[config.mk]
export PLATFORM = ihp-sg13g2
export DESIGN_NAME = psr_cond
export DESIGN_NICKNAME = d
export VERILOG_FILES = /design/src/rtl/psr_cond.sv
export SDC_FILE = /design/constraint.sdc
export NUM_CORES = 1
export LEC_CHECK = 0
export ABC_AREA = 1
export BUFFER_PORTS_ARGS = -buffer_cell sg13g2_buf_2
export CAP_MARGIN = 25
export CORE_ASPECT_RATIO = 1.4
export CORE_MARGIN = 17
export CORE_UTILIZATION = 35
export CTS_CLUSTER_DIAMETER = 200
export DETAILED_ROUTE_END_ITERATION = 16
export PLACE_DENSITY = 0.51
export SLEW_MARGIN = 40
export SYNTH_ARGS = -nofsm -noshare
export SYNTH_HDL_FRONTEND = slang
export SYNTH_SLANG_ARGS = --single-unit
export TNS_END_PERCENT = 10
[constraint.sdc]
create_clock -name I_CLK -period 1.2 [get_ports I_CLK]
set_input_delay 0.06 -clock I_CLK [delete_from_list [all_inputs] [get_ports I_CLK]]
set_output_delay 0.06 -clock I_CLK [all_outputs]
set_load 0.05 [all_outputs]
[src/rtl/psr_cond.sv]
// Processor status register with branch-condition evaluator and a small flag save stack.
// Flags are ordered {N, Z, F, L, C}; condition results pulse one cycle after the request.
module psr_cond #(
  parameter int P_STACK_DEPTH = 4
) (
  input  logic       I_CLK,
  input  logic       I_RESET,
  input  logic       I_ENABLE,
  input  logic       I_STATUS_WE,
  input  logic [4:0] I_STATUS,
  input  logic [3:0] I_COND,
  input  logic       I_COND_REQ,
  input  logic       I_PUSH,
  input  logic       I_POP,
  output logic [4:0] O_FLAGS,
  output logic       O_COND_VALID,
  output logic       O_COND_TRUE,
  output logic       O_FULL,
  output logic       O_EMPTY,
  output logic       O_ERROR
);

  localparam int AW = $clog2(P_STACK_DEPTH);
  localparam int CW = AW + 1;

  localparam int B_C = 0;
  localparam int B_L = 1;
  localparam int B_F = 2;
  localparam int B_Z = 3;
  localparam int B_N = 4;

  logic [4:0]    flags_reg;
  logic [CW-1:0] count_reg;
  logic          valid_reg;
  logic          true_reg;
  logic          error_reg;
  logic [4:0]    stack_mem [P_STACK_DEPTH];

  logic          full;
  logic          empty;
  logic          push_req;
  logic          pop_req;
  logic          push_ok;
  logic          pop_ok;
  logic [AW-1:0] wr_addr;
  logic [AW-1:0] rd_addr;
  logic          cond_base;
  logic          cond_result;

  assign full     = (count_reg == CW'(P_STACK_DEPTH));
  assign empty    = (count_reg == '0);
  // A simultaneous push and pop cancel out entirely, including error reporting.
  assign push_req = I_ENABLE & I_PUSH & ~I_POP;
  assign pop_req  = I_ENABLE & I_POP & ~I_PUSH;
  assign push_ok  = push_req & ~full;
  assign pop_ok   = pop_req & ~empty;
  // When full the low bits wrap to 0, so top-of-stack is still wr_addr - 1.
  assign wr_addr  = count_reg[AW-1:0];
  assign rd_addr  = wr_addr - AW'(1);

  // Odd codes are the complement of the preceding even code.
  always_comb begin
    cond_base = 1'b0;
    case (I_COND[3:1])
      3'd0: cond_base = flags_reg[B_Z];
      3'd1: cond_base = flags_reg[B_C];
      3'd2: cond_base = flags_reg[B_L];
      3'd3: cond_base = flags_reg[B_N];
      3'd4: cond_base = flags_reg[B_F];
      3'd5: cond_base = ~flags_reg[B_L] & ~flags_reg[B_Z];
      3'd6: cond_base = ~flags_reg[B_N] & ~flags_reg[B_Z];
      3'd7: cond_base = 1'b1;
      default: cond_base = 1'b0;
    endcase
    cond_result = cond_base ^ I_COND[0];
  end

  always_ff @(posedge I_CLK) begin
    if (push_ok) begin
      stack_mem[wr_addr] <= flags_reg;
    end
  end

  always_ff @(posedge I_CLK or posedge I_RESET) begin
    if (I_RESET) begin
      flags_reg <= '0;
      count_reg <= '0;
      valid_reg <= 1'b0;
      true_reg  <= 1'b0;
      error_reg <= 1'b0;
    end else begin
      valid_reg <= I_ENABLE & I_COND_REQ;
      if (I_ENABLE && I_COND_REQ) begin
        true_reg <= cond_result;
      end
      if (pop_ok) begin
        flags_reg <= stack_mem[rd_addr];
      end else if (I_ENABLE && I_STATUS_WE) begin
        flags_reg <= I_STATUS;
      end
      if (push_ok) begin
        count_reg <= count_reg + CW'(1);
      end else if (pop_ok) begin
        count_reg <= count_reg - CW'(1);
      end
      if ((push_req && full) || (pop_req && empty)) begin
        error_reg <= 1'b1;
      end
    end
  end

  assign O_FLAGS      = flags_reg;
  assign O_COND_VALID = valid_reg;
  assign O_COND_TRUE  = true_reg;
  assign O_FULL       = full;
  assign O_EMPTY      = empty;
  assign O_ERROR      = error_reg;

endmodule

# Word-level counts from Yosys, hierarchy flattened
# Memory sizes are Yosys's and may differ from the RTL's.
# Cells that the tools add are included.
# word_totals
n_memories	1
output_inout_bits	10
word_cells	50
ramBits	20
ff_bits	11
# mem_list
memory	depth	word_bits	rd	rd_clocked_by_memory_dff	write_ports	line	text
stack_mem	4	5	1	0	1	37	logic [4:0] stack_mem [P_STACK_DEPTH];
# classes
reduce_logical	9
n_eq_ne	8
bitwise_logic	17
muxes	7
addsub	3
# op_table
operator	n
$eq A3 B3 Y1 const B	5
$mux W5	2
$and A1 B1 Y1	9
$pmux W1 S8	1
$not A1 Y1	7
$eq A3 B2 Y1 const B	2
$logic_not A3 Y1	2
$mux W3	2
$logic_and A1 B1 Y1	4
$reduce_bool A2 Y1	2
$add A3 B1 Y3 const B	1
$eq A3 B1 Y1 const B	1
$sub A3 B1 Y3 const B	1
$mux W1	2
$sub A2 B1 Y2 const B	1
$logic_or A1 B1 Y1	1
$xor A1 B1 Y1	1

# Depth between registers and ports, before layout
# Gate-level depths: netlist of the first run.
# depth
word_depth	5
depth_mapped	10
depth_no_buf	10

# Worst setup path before layout of the first run
# Ideal clock, no wire load.
# synth_path
kind	reg-to-reg
from	register count_reg[0]
to	register error_reg (netlist: O_ERROR)
setup_ns	0.122
required_ns	1.078
slack_ns	0.153
path_stages_with_launch	6
synth_period_minus_slack_ns	1.047
n_path_buf	0
arrival_time_ns	0.925
path_cell_list	dfrbpq_1 nor2_2 inv_2 nor2_1 a22oi_1 nand2b_1
# synth_via
elab_chain_len	3
elab_cells_between_ends	5
classes_between	eq/ne: 1; reduce/logical: 4
# synth_rtl
item	line	text
from (decl)	33	logic [CW-1:0] count_reg;
from (signal assigned)	102	count_reg <= count_reg + CW'(1);
from (signal assigned)	104	count_reg <= count_reg - CW'(1);
$eq A3 B3 Y1	50	assign full = (count_reg == CW'(P_STACK_DEPTH));
named net O_FULL	18	output logic O_FULL,
$logic_and A1 B1 Y1	106	if ((push_req && full) || (pop_req && empty)) begin
$logic_or A1 B1 Y1	106	
to (signal assigned)	90	error_reg <= 1'b0;
to (signal assigned)	107	error_reg <= 1'b1;
to (decl)	36	logic error_reg;
# The timed path passes the listed nets, and every way through them passes these cells.
# A chain may end at the register's enable or synchronous reset.

# Final worst setup path of the first run
# layout_path
from	register count_reg[1]
to	register flags_reg[4] (netlist: O_FLAGS[4])
# layout_via
elab_chain_len	4
elab_cells_between_ends	7
classes_between	add/sub: 1; mux: 1; bitwise: 2; reduce/logical: 2; memory: 1
# layout_rtl
item	line	text
branches (longest 4 deep; another with $mem_v2 Z4 W5)	-	
to (signal assigned)	97	flags_reg <= stack_mem[rd_addr];
to (decl)	32	logic [4:0] flags_reg;
# Several ways; the timed one is not identified.

==> results of run 1 <==
logic make-up (layout without fill, tap and decap cells):
kind of cell / after synthesis / after routing
xor+xnor: 2 / 2
flops: 31 / 31
other cells: 1 / 20
buf+inv: 24 / 66
compound gates: 43 / 43
simple gates: 87 / 87
per-layer routing:
layer / vias up / share of wire [%] / track usage, %
Metal3: 20 / 46 / 8.49
Metal4: 0 / 0.94 / 0
Metal1: 732 / - / -
Metal2: 603 / 53 / 13.2
Metal5: - / 0 / 0
power breakdown:
group          switching, mW  total (mW)  internal [mW]
Combinational          0.654       0.962          0.308
Clock                  0.253       0.529          0.276
Sequential             0.142        2.09           1.94
Total                   1.05        3.58           2.53
cells in the mapped netlist:
cell | number | area (um^2)
nor2b_1 | 1 | 9.07
tiehi | 1 | 7.26
buf_4 | 1 | 14.5
nand2_2 | 8 | 87.1
nand4_1 | 5 | 54.4
a21oi_1 | 2 | 18.1
buf_8 | 1 | 23.6
inv_4 | 2 | 21.8
nor3_2 | 1 | 16.3
inv_2 | 2 | 14.5
xnor2_1 | 2 | 29.0
nand3_1 | 2 | 18.1
nand2_1 | 61 | 443
nor2_1 | 6 | 43.5
dfrbpq_1 | 31 | 1520
inv_1 | 18 | 98.0
a22oi_1 | 1 | 10.8
and3_1 | 1 | 12.7
o21ai_1 | 40 | 363
nand2b_1 | 1 | 9.07
nor2_2 | 1 | 10.9
area by class of cell:
type                            count  area share (%)
Tie cell                           20            4.31
Sequential cell                    31            45.1
Clock buffer                        9            3.88
Timing Repair Buffer               34            8.95
Multi-Input combinational cell    132            33.5
Inverter                           22            3.99
Clock inverter                      1           0.162
timing repair:
action | in CTS | in global routing
endpoints found under the setup margin | 0 | 3
gates resized for setup | 0 | 1
setup buffers | 0 | 0
path summary, 6_finish.rpt:
path | start | to | cells past startpoint
min in group asynchronous | I_RESET | O_FLAGS[2] | 2
setup / recovery | count_reg[1] | O_FLAGS[4] | 7
hold reg to reg | count_reg[2] | count_reg[2] | 1
setup reg to reg | count_reg[1] | O_FLAGS[4] | 7
hold / removal | I_COND_REQ | O_COND_VALID | 3
max in group asynchronous | I_RESET | count_reg[0] | 3
worst min-delay path, delay by kind of cell:
family                 cells  cell delay (ps)
buffers and inverters      2              100
and+or+nand+nor            1               40
==> results.sh, run 1 <==
export IMPL_outcome="completed"
export IMPL_fin_ws_ps=152
export IMPL_synthMuxAreaShare_pct=0
export IMPL_clockBufferDepth=2
export IMPL_synthCells=188
export IMPL_drive_gt1_share_pct=20.5
export IMPL_hpwl_um=4130
export IMPL_p_leak_nw=279
export IMPL_clkTransAtPathRegs_ps=40
export IMPL_clock_skew_ps=4.80
export IMPL_wl_per_cell_um=21.4
export IMPL_place_congestion=0.493
export IMPL_maxSlewViolCount=0
export IMPL_tritoncts="done"
export IMPL_overflow=0
export IMPL_drt_initial_drc_count=43
export IMPL_layoutNonFillerInstCount=249
export IMPL_vias=1355
export IMPL_grt_pass1_vias=1416
export IMPL_yosys_area_share_xor_xnor_pct=1.03
export IMPL_ys_ff_latch=31
export IMPL_cts_inserted_buffers=9
export IMPL_first_pass_iters=4
export IMPL_die_y_um=140
export IMPL_seq_area_um2=1520
export IMPL_nets=266
export IMPL_portBuffers=25
export IMPL_fin_setup_tns_ps=0
export IMPL_relSlewSlack_pct=88.2
export IMPL_wl_metal4_um=50
export IMPL_initial_utilization_pct=36.7
export IMPL_grt_pass1_wl_um=8410
export IMPL_rows=27
export IMPL_finalSetupViolCount=0
export IMPL_most_common_layout_cells="61 x nand2_1, 40 x o21ai_1, 31 x dfrbpq_1, 26 x buf_2, 20 x tiehi"
export IMPL_nFillCells=510
export IMPL_worst_path_buf_inv=1
export IMPL_cp_start_kind="flop"
export IMPL_synth_comb_area_leader="simple AND/OR/NAND/NOR gates"
export IMPL_critical_path_top_delay_family="simple AND/OR/NAND/NOR gates"
export IMPL_holdWs_ps=11.6
export IMPL_powerDensity_nw_per_um2=1060
export IMPL_synth_simple_area_share_pct=24.9
export IMPL_drt_total_wl_um=5320
export IMPL_cp_common_cell="o21ai_1"
export IMPL_antenna_found_initial=0
export IMPL_multiInputGateArea_um2=1130
export IMPL_drc=0
export IMPL_dp_cells=239
export IMPL_critPathCaptureType="flop"
export IMPL_core_area_um2=7690
export IMPL_ctsRootBufferMaster="buf_4"
export IMPL_worst_pin_slew_ps=296
export IMPL_wl_metal2_um=2830
export IMPL_ctsHoldBuffers=0
export IMPL_yosysUniqueCellTypes=21
export IMPL_area_growth_pct=19.2
export IMPL_crit_chain="nor2_2 > nand2_1 > nand2_2 > buf_1 > o21ai_1 > o21ai_1 > o21ai_1"
export IMPL_fanout_violations=0
export IMPL_fin_total_pwr_mw=3.58
export IMPL_drtAntennaViolNets=0
export IMPL_final_hold_viol_count=0
export IMPL_synth_area_per_cell_um2=15.0
export IMPL_die_w_um=110
export IMPL_cp_required_ps=1310
export IMPL_clock_sinks=31
export IMPL_arrival_ps=1160
export IMPL_place_worst_setup_slack_ps=103
export IMPL_ys_warn_count=1
export IMPL_crit_path_max_fanout=7
export IMPL_max_vdd_ir_drop_mv=11.9
export IMPL_min_period_ps=1050
export IMPL_cpPeakStageDelay_ps=210
export IMPL_htree_levels=3
export IMPL_criticalPathCategory="reg2reg"
export IMPL_synth_compound_area_share_pct=13.9
export IMPL_final_util_pct=43.7
export IMPL_cap_viol_max_count=0
export IMPL_synth_area_um2=2820
export IMPL_reg2reg_slack_ps=150
export IMPL_dr_wl_metal3_um=2430
export IMPL_rsz0062_at_grt="no"
export IMPL_largest_reg_flops=20
export IMPL_timing_fmax_mhz=954
export IMPL_n_antenna_cell=0
export IMPL_grt_max_degree=9
export IMPL_num_tap_cells=0
export IMPL_track_usage_pct=5.27
export IMPL_fp_dieArea_um2=15400
export IMPL_final_common_cell="nand2_1"
export IMPL_finalCritPeriodShare_pct=87.3
export IMPL_crit_slowest_cell="dfrbpq_1"
export IMPL_seq_area_frac_synth_pct=53.8
export IMPL_placed_area_um2=3220
export IMPL_pin_count=26
export IMPL_finish_instance_area_um2=3360
export IMPL_clock_latency_ps=230
export IMPL_vias_per_cell=5.44
export IMPL_hold_path_class="in2reg"
(Power assumes the default switching activity.)
==> run 2, diff against run 1 <==
CTS_BUF_LIST = sg13g2_buf_2 sg13g2_buf_4 sg13g2_buf_8   (was not set)
MAX_ROUTING_LAYER = Metal4   (was not set)
==> run 2 against run 1 <==
Net effect: global-route usage is 2.1 points higher; critical endpoint is now O_FLAGS[1]; worst hold slack worse by 0.71 ps; register-to-register slack barely moved; die area unchanged; clock-buffer cell count did not move; non-clock buffer count unchanged; sequential cell count unchanged; largest cell class unchanged.
==> results.sh, run 2 (synthesized netlist as in run 1, its figures left out) <==
export IMPL_outcome="completed"
export IMPL_wl_metal2_um=2840
export IMPL_cpPeakStageDelay_ps=210
export IMPL_cp_common_cell="o21ai_1"
export IMPL_num_tap_cells=0
export IMPL_grt_max_degree=9
export IMPL_critPathCaptureType="flop"
export IMPL_clock_latency_ps=220
export IMPL_antenna_found_initial=0
export IMPL_nets=266
export IMPL_drtAntennaViolNets=0
export IMPL_dr_wl_metal3_um=2440
export IMPL_portBuffers=25
export IMPL_finalCritPeriodShare_pct=86.9
export IMPL_fin_setup_tns_ps=0
export IMPL_reg2reg_slack_ps=160
export IMPL_die_w_um=110
export IMPL_pin_count=26
export IMPL_p_leak_nw=279
export IMPL_htree_levels=3
export IMPL_final_common_cell="nand2_1"
export IMPL_fp_dieArea_um2=15400
export IMPL_cp_required_ps=1300
export IMPL_layoutNonFillerInstCount=249
export IMPL_crit_path_max_fanout=7
export IMPL_crit_chain="nor2_2 > nand2_1 > nand2_2 > buf_1 > o21ai_1 > o21ai_1 > o21ai_1"
export IMPL_drt_initial_drc_count=50
export IMPL_hold_path_class="in2reg"
export IMPL_track_usage_pct=7.39
export IMPL_largest_reg_flops=20
export IMPL_dp_cells=239
export IMPL_place_congestion=0.611
export IMPL_clock_sinks=31
export IMPL_holdWs_ps=10.8
export IMPL_vias_per_cell=5.40
export IMPL_timing_fmax_mhz=959
export IMPL_cap_viol_max_count=0
export IMPL_rsz0062_at_grt="no"
export IMPL_fin_ws_ps=157
export IMPL_die_y_um=140
export IMPL_postCtsSetupBuffers=0
export IMPL_vias=1345
export IMPL_grt_pass1_wl_um=8460
export IMPL_criticalPathCategory="reg2reg"
export IMPL_place_worst_setup_slack_ps=103
export IMPL_hpwl_um=4130
export IMPL_arrival_ps=1140
export IMPL_wl_metal4_um=54
export IMPL_area_growth_pct=19.2
export IMPL_n_antenna_cell=0
export IMPL_final_hold_viol_count=0
export IMPL_first_pass_iters=4
export IMPL_powerDensity_nw_per_um2=1060
export IMPL_min_period_ps=1040
export IMPL_placed_area_um2=3220
export IMPL_relSlewSlack_pct=88.1
export IMPL_rows=27
export IMPL_core_area_um2=7690
export IMPL_nFillCells=510
export IMPL_cp_start_kind="flop"
export IMPL_drt_total_wl_um=5330
export IMPL_fin_total_pwr_mw=3.58
export IMPL_wl_per_cell_um=21.4
export IMPL_drc=0
export IMPL_most_common_layout_cells="61 x nand2_1, 40 x o21ai_1, 31 x dfrbpq_1, 26 x buf_2, 20 x tiehi"
export IMPL_worst_pin_slew_ps=299
export IMPL_clockBufferDepth=2
export IMPL_final_util_pct=43.7
export IMPL_tritoncts="done"
export IMPL_clock_skew_ps=3.33
export IMPL_grt_pass1_vias=1417
export IMPL_fanout_violations=0
export IMPL_max_vdd_ir_drop_mv=12.0
export IMPL_finalSetupViolCount=0
export IMPL_crit_slowest_cell="dfrbpq_1"
export IMPL_initial_utilization_pct=36.7
export IMPL_finish_instance_area_um2=3360
export IMPL_ctsRootBufferMaster="buf_4"
export IMPL_cts_inserted_buffers=9
export IMPL_maxSlewViolCount=0
export IMPL_clkTransAtPathRegs_ps=40
export IMPL_drive_gt1_share_pct=20.5
export IMPL_overflow=0
-- run 2: cell counts in the layout (fill, tap and decap cells not counted) --
Identical to the previous run, type by type.
-- run 2: area by class of cell --
class	count	area [um^2]	share of cell area (%)
Clock inverter	1	5.44	0.162
Tie cell	20	145	4.31
Sequential cell	31	1520	45.1
Multi-Input combinational cell	132	1130	33.5
Timing Repair Buffer	34	301	8.95
Clock buffer	9	131	3.88
Inverter	22	134	3.99
-- run 2: per-layer routing --
metal   up-vias  GRT usage [%]  share of wire, %
Metal5        -              -                 0
Metal4        0              0               1.0
Metal3       17           8.46                46
Metal2      595           13.3                53
Metal1      733              -                 -
-- run 2: what timing repair did --
action,4_1_cts,5_1_grt
hold buffers,0,0
gates resized for setup,0,1
endpoints found under the setup margin,0,3
hold endpoints to repair,0,0
-- run 2: where the power goes --
part	switching, mW	internal (mW)
Clock	0.252	0.276
Sequential	0.142	1.94
Combinational	0.656	0.308
-- run 2: critical path: cells and delay by family, from the launching register on --
| kind | cells | cell delay [ps] |
|---|---|---|
| buffers and inverters | 1 | 170 |
| and+or+nand+nor | 3 | 360 |
| DFF | 1 | 210 |
| AOI/OAI and AO/OA | 3 | 180 |
-- run 2: path summary, 6_finish.rpt --
check / to / depth (start not counted) / start
worst max register to register: O_FLAGS[1] / 7 / count_reg[1]
worst max-delay path: O_FLAGS[1] / 7 / count_reg[1]
worst min register to register: count_reg[2] / 1 / count_reg[2]
worst min-delay path: O_COND_VALID / 3 / I_COND_REQ
max in group asynchronous: count_reg[0] / 3 / I_RESET
min in group asynchronous: O_FLAGS[2] / 2 / I_RESET
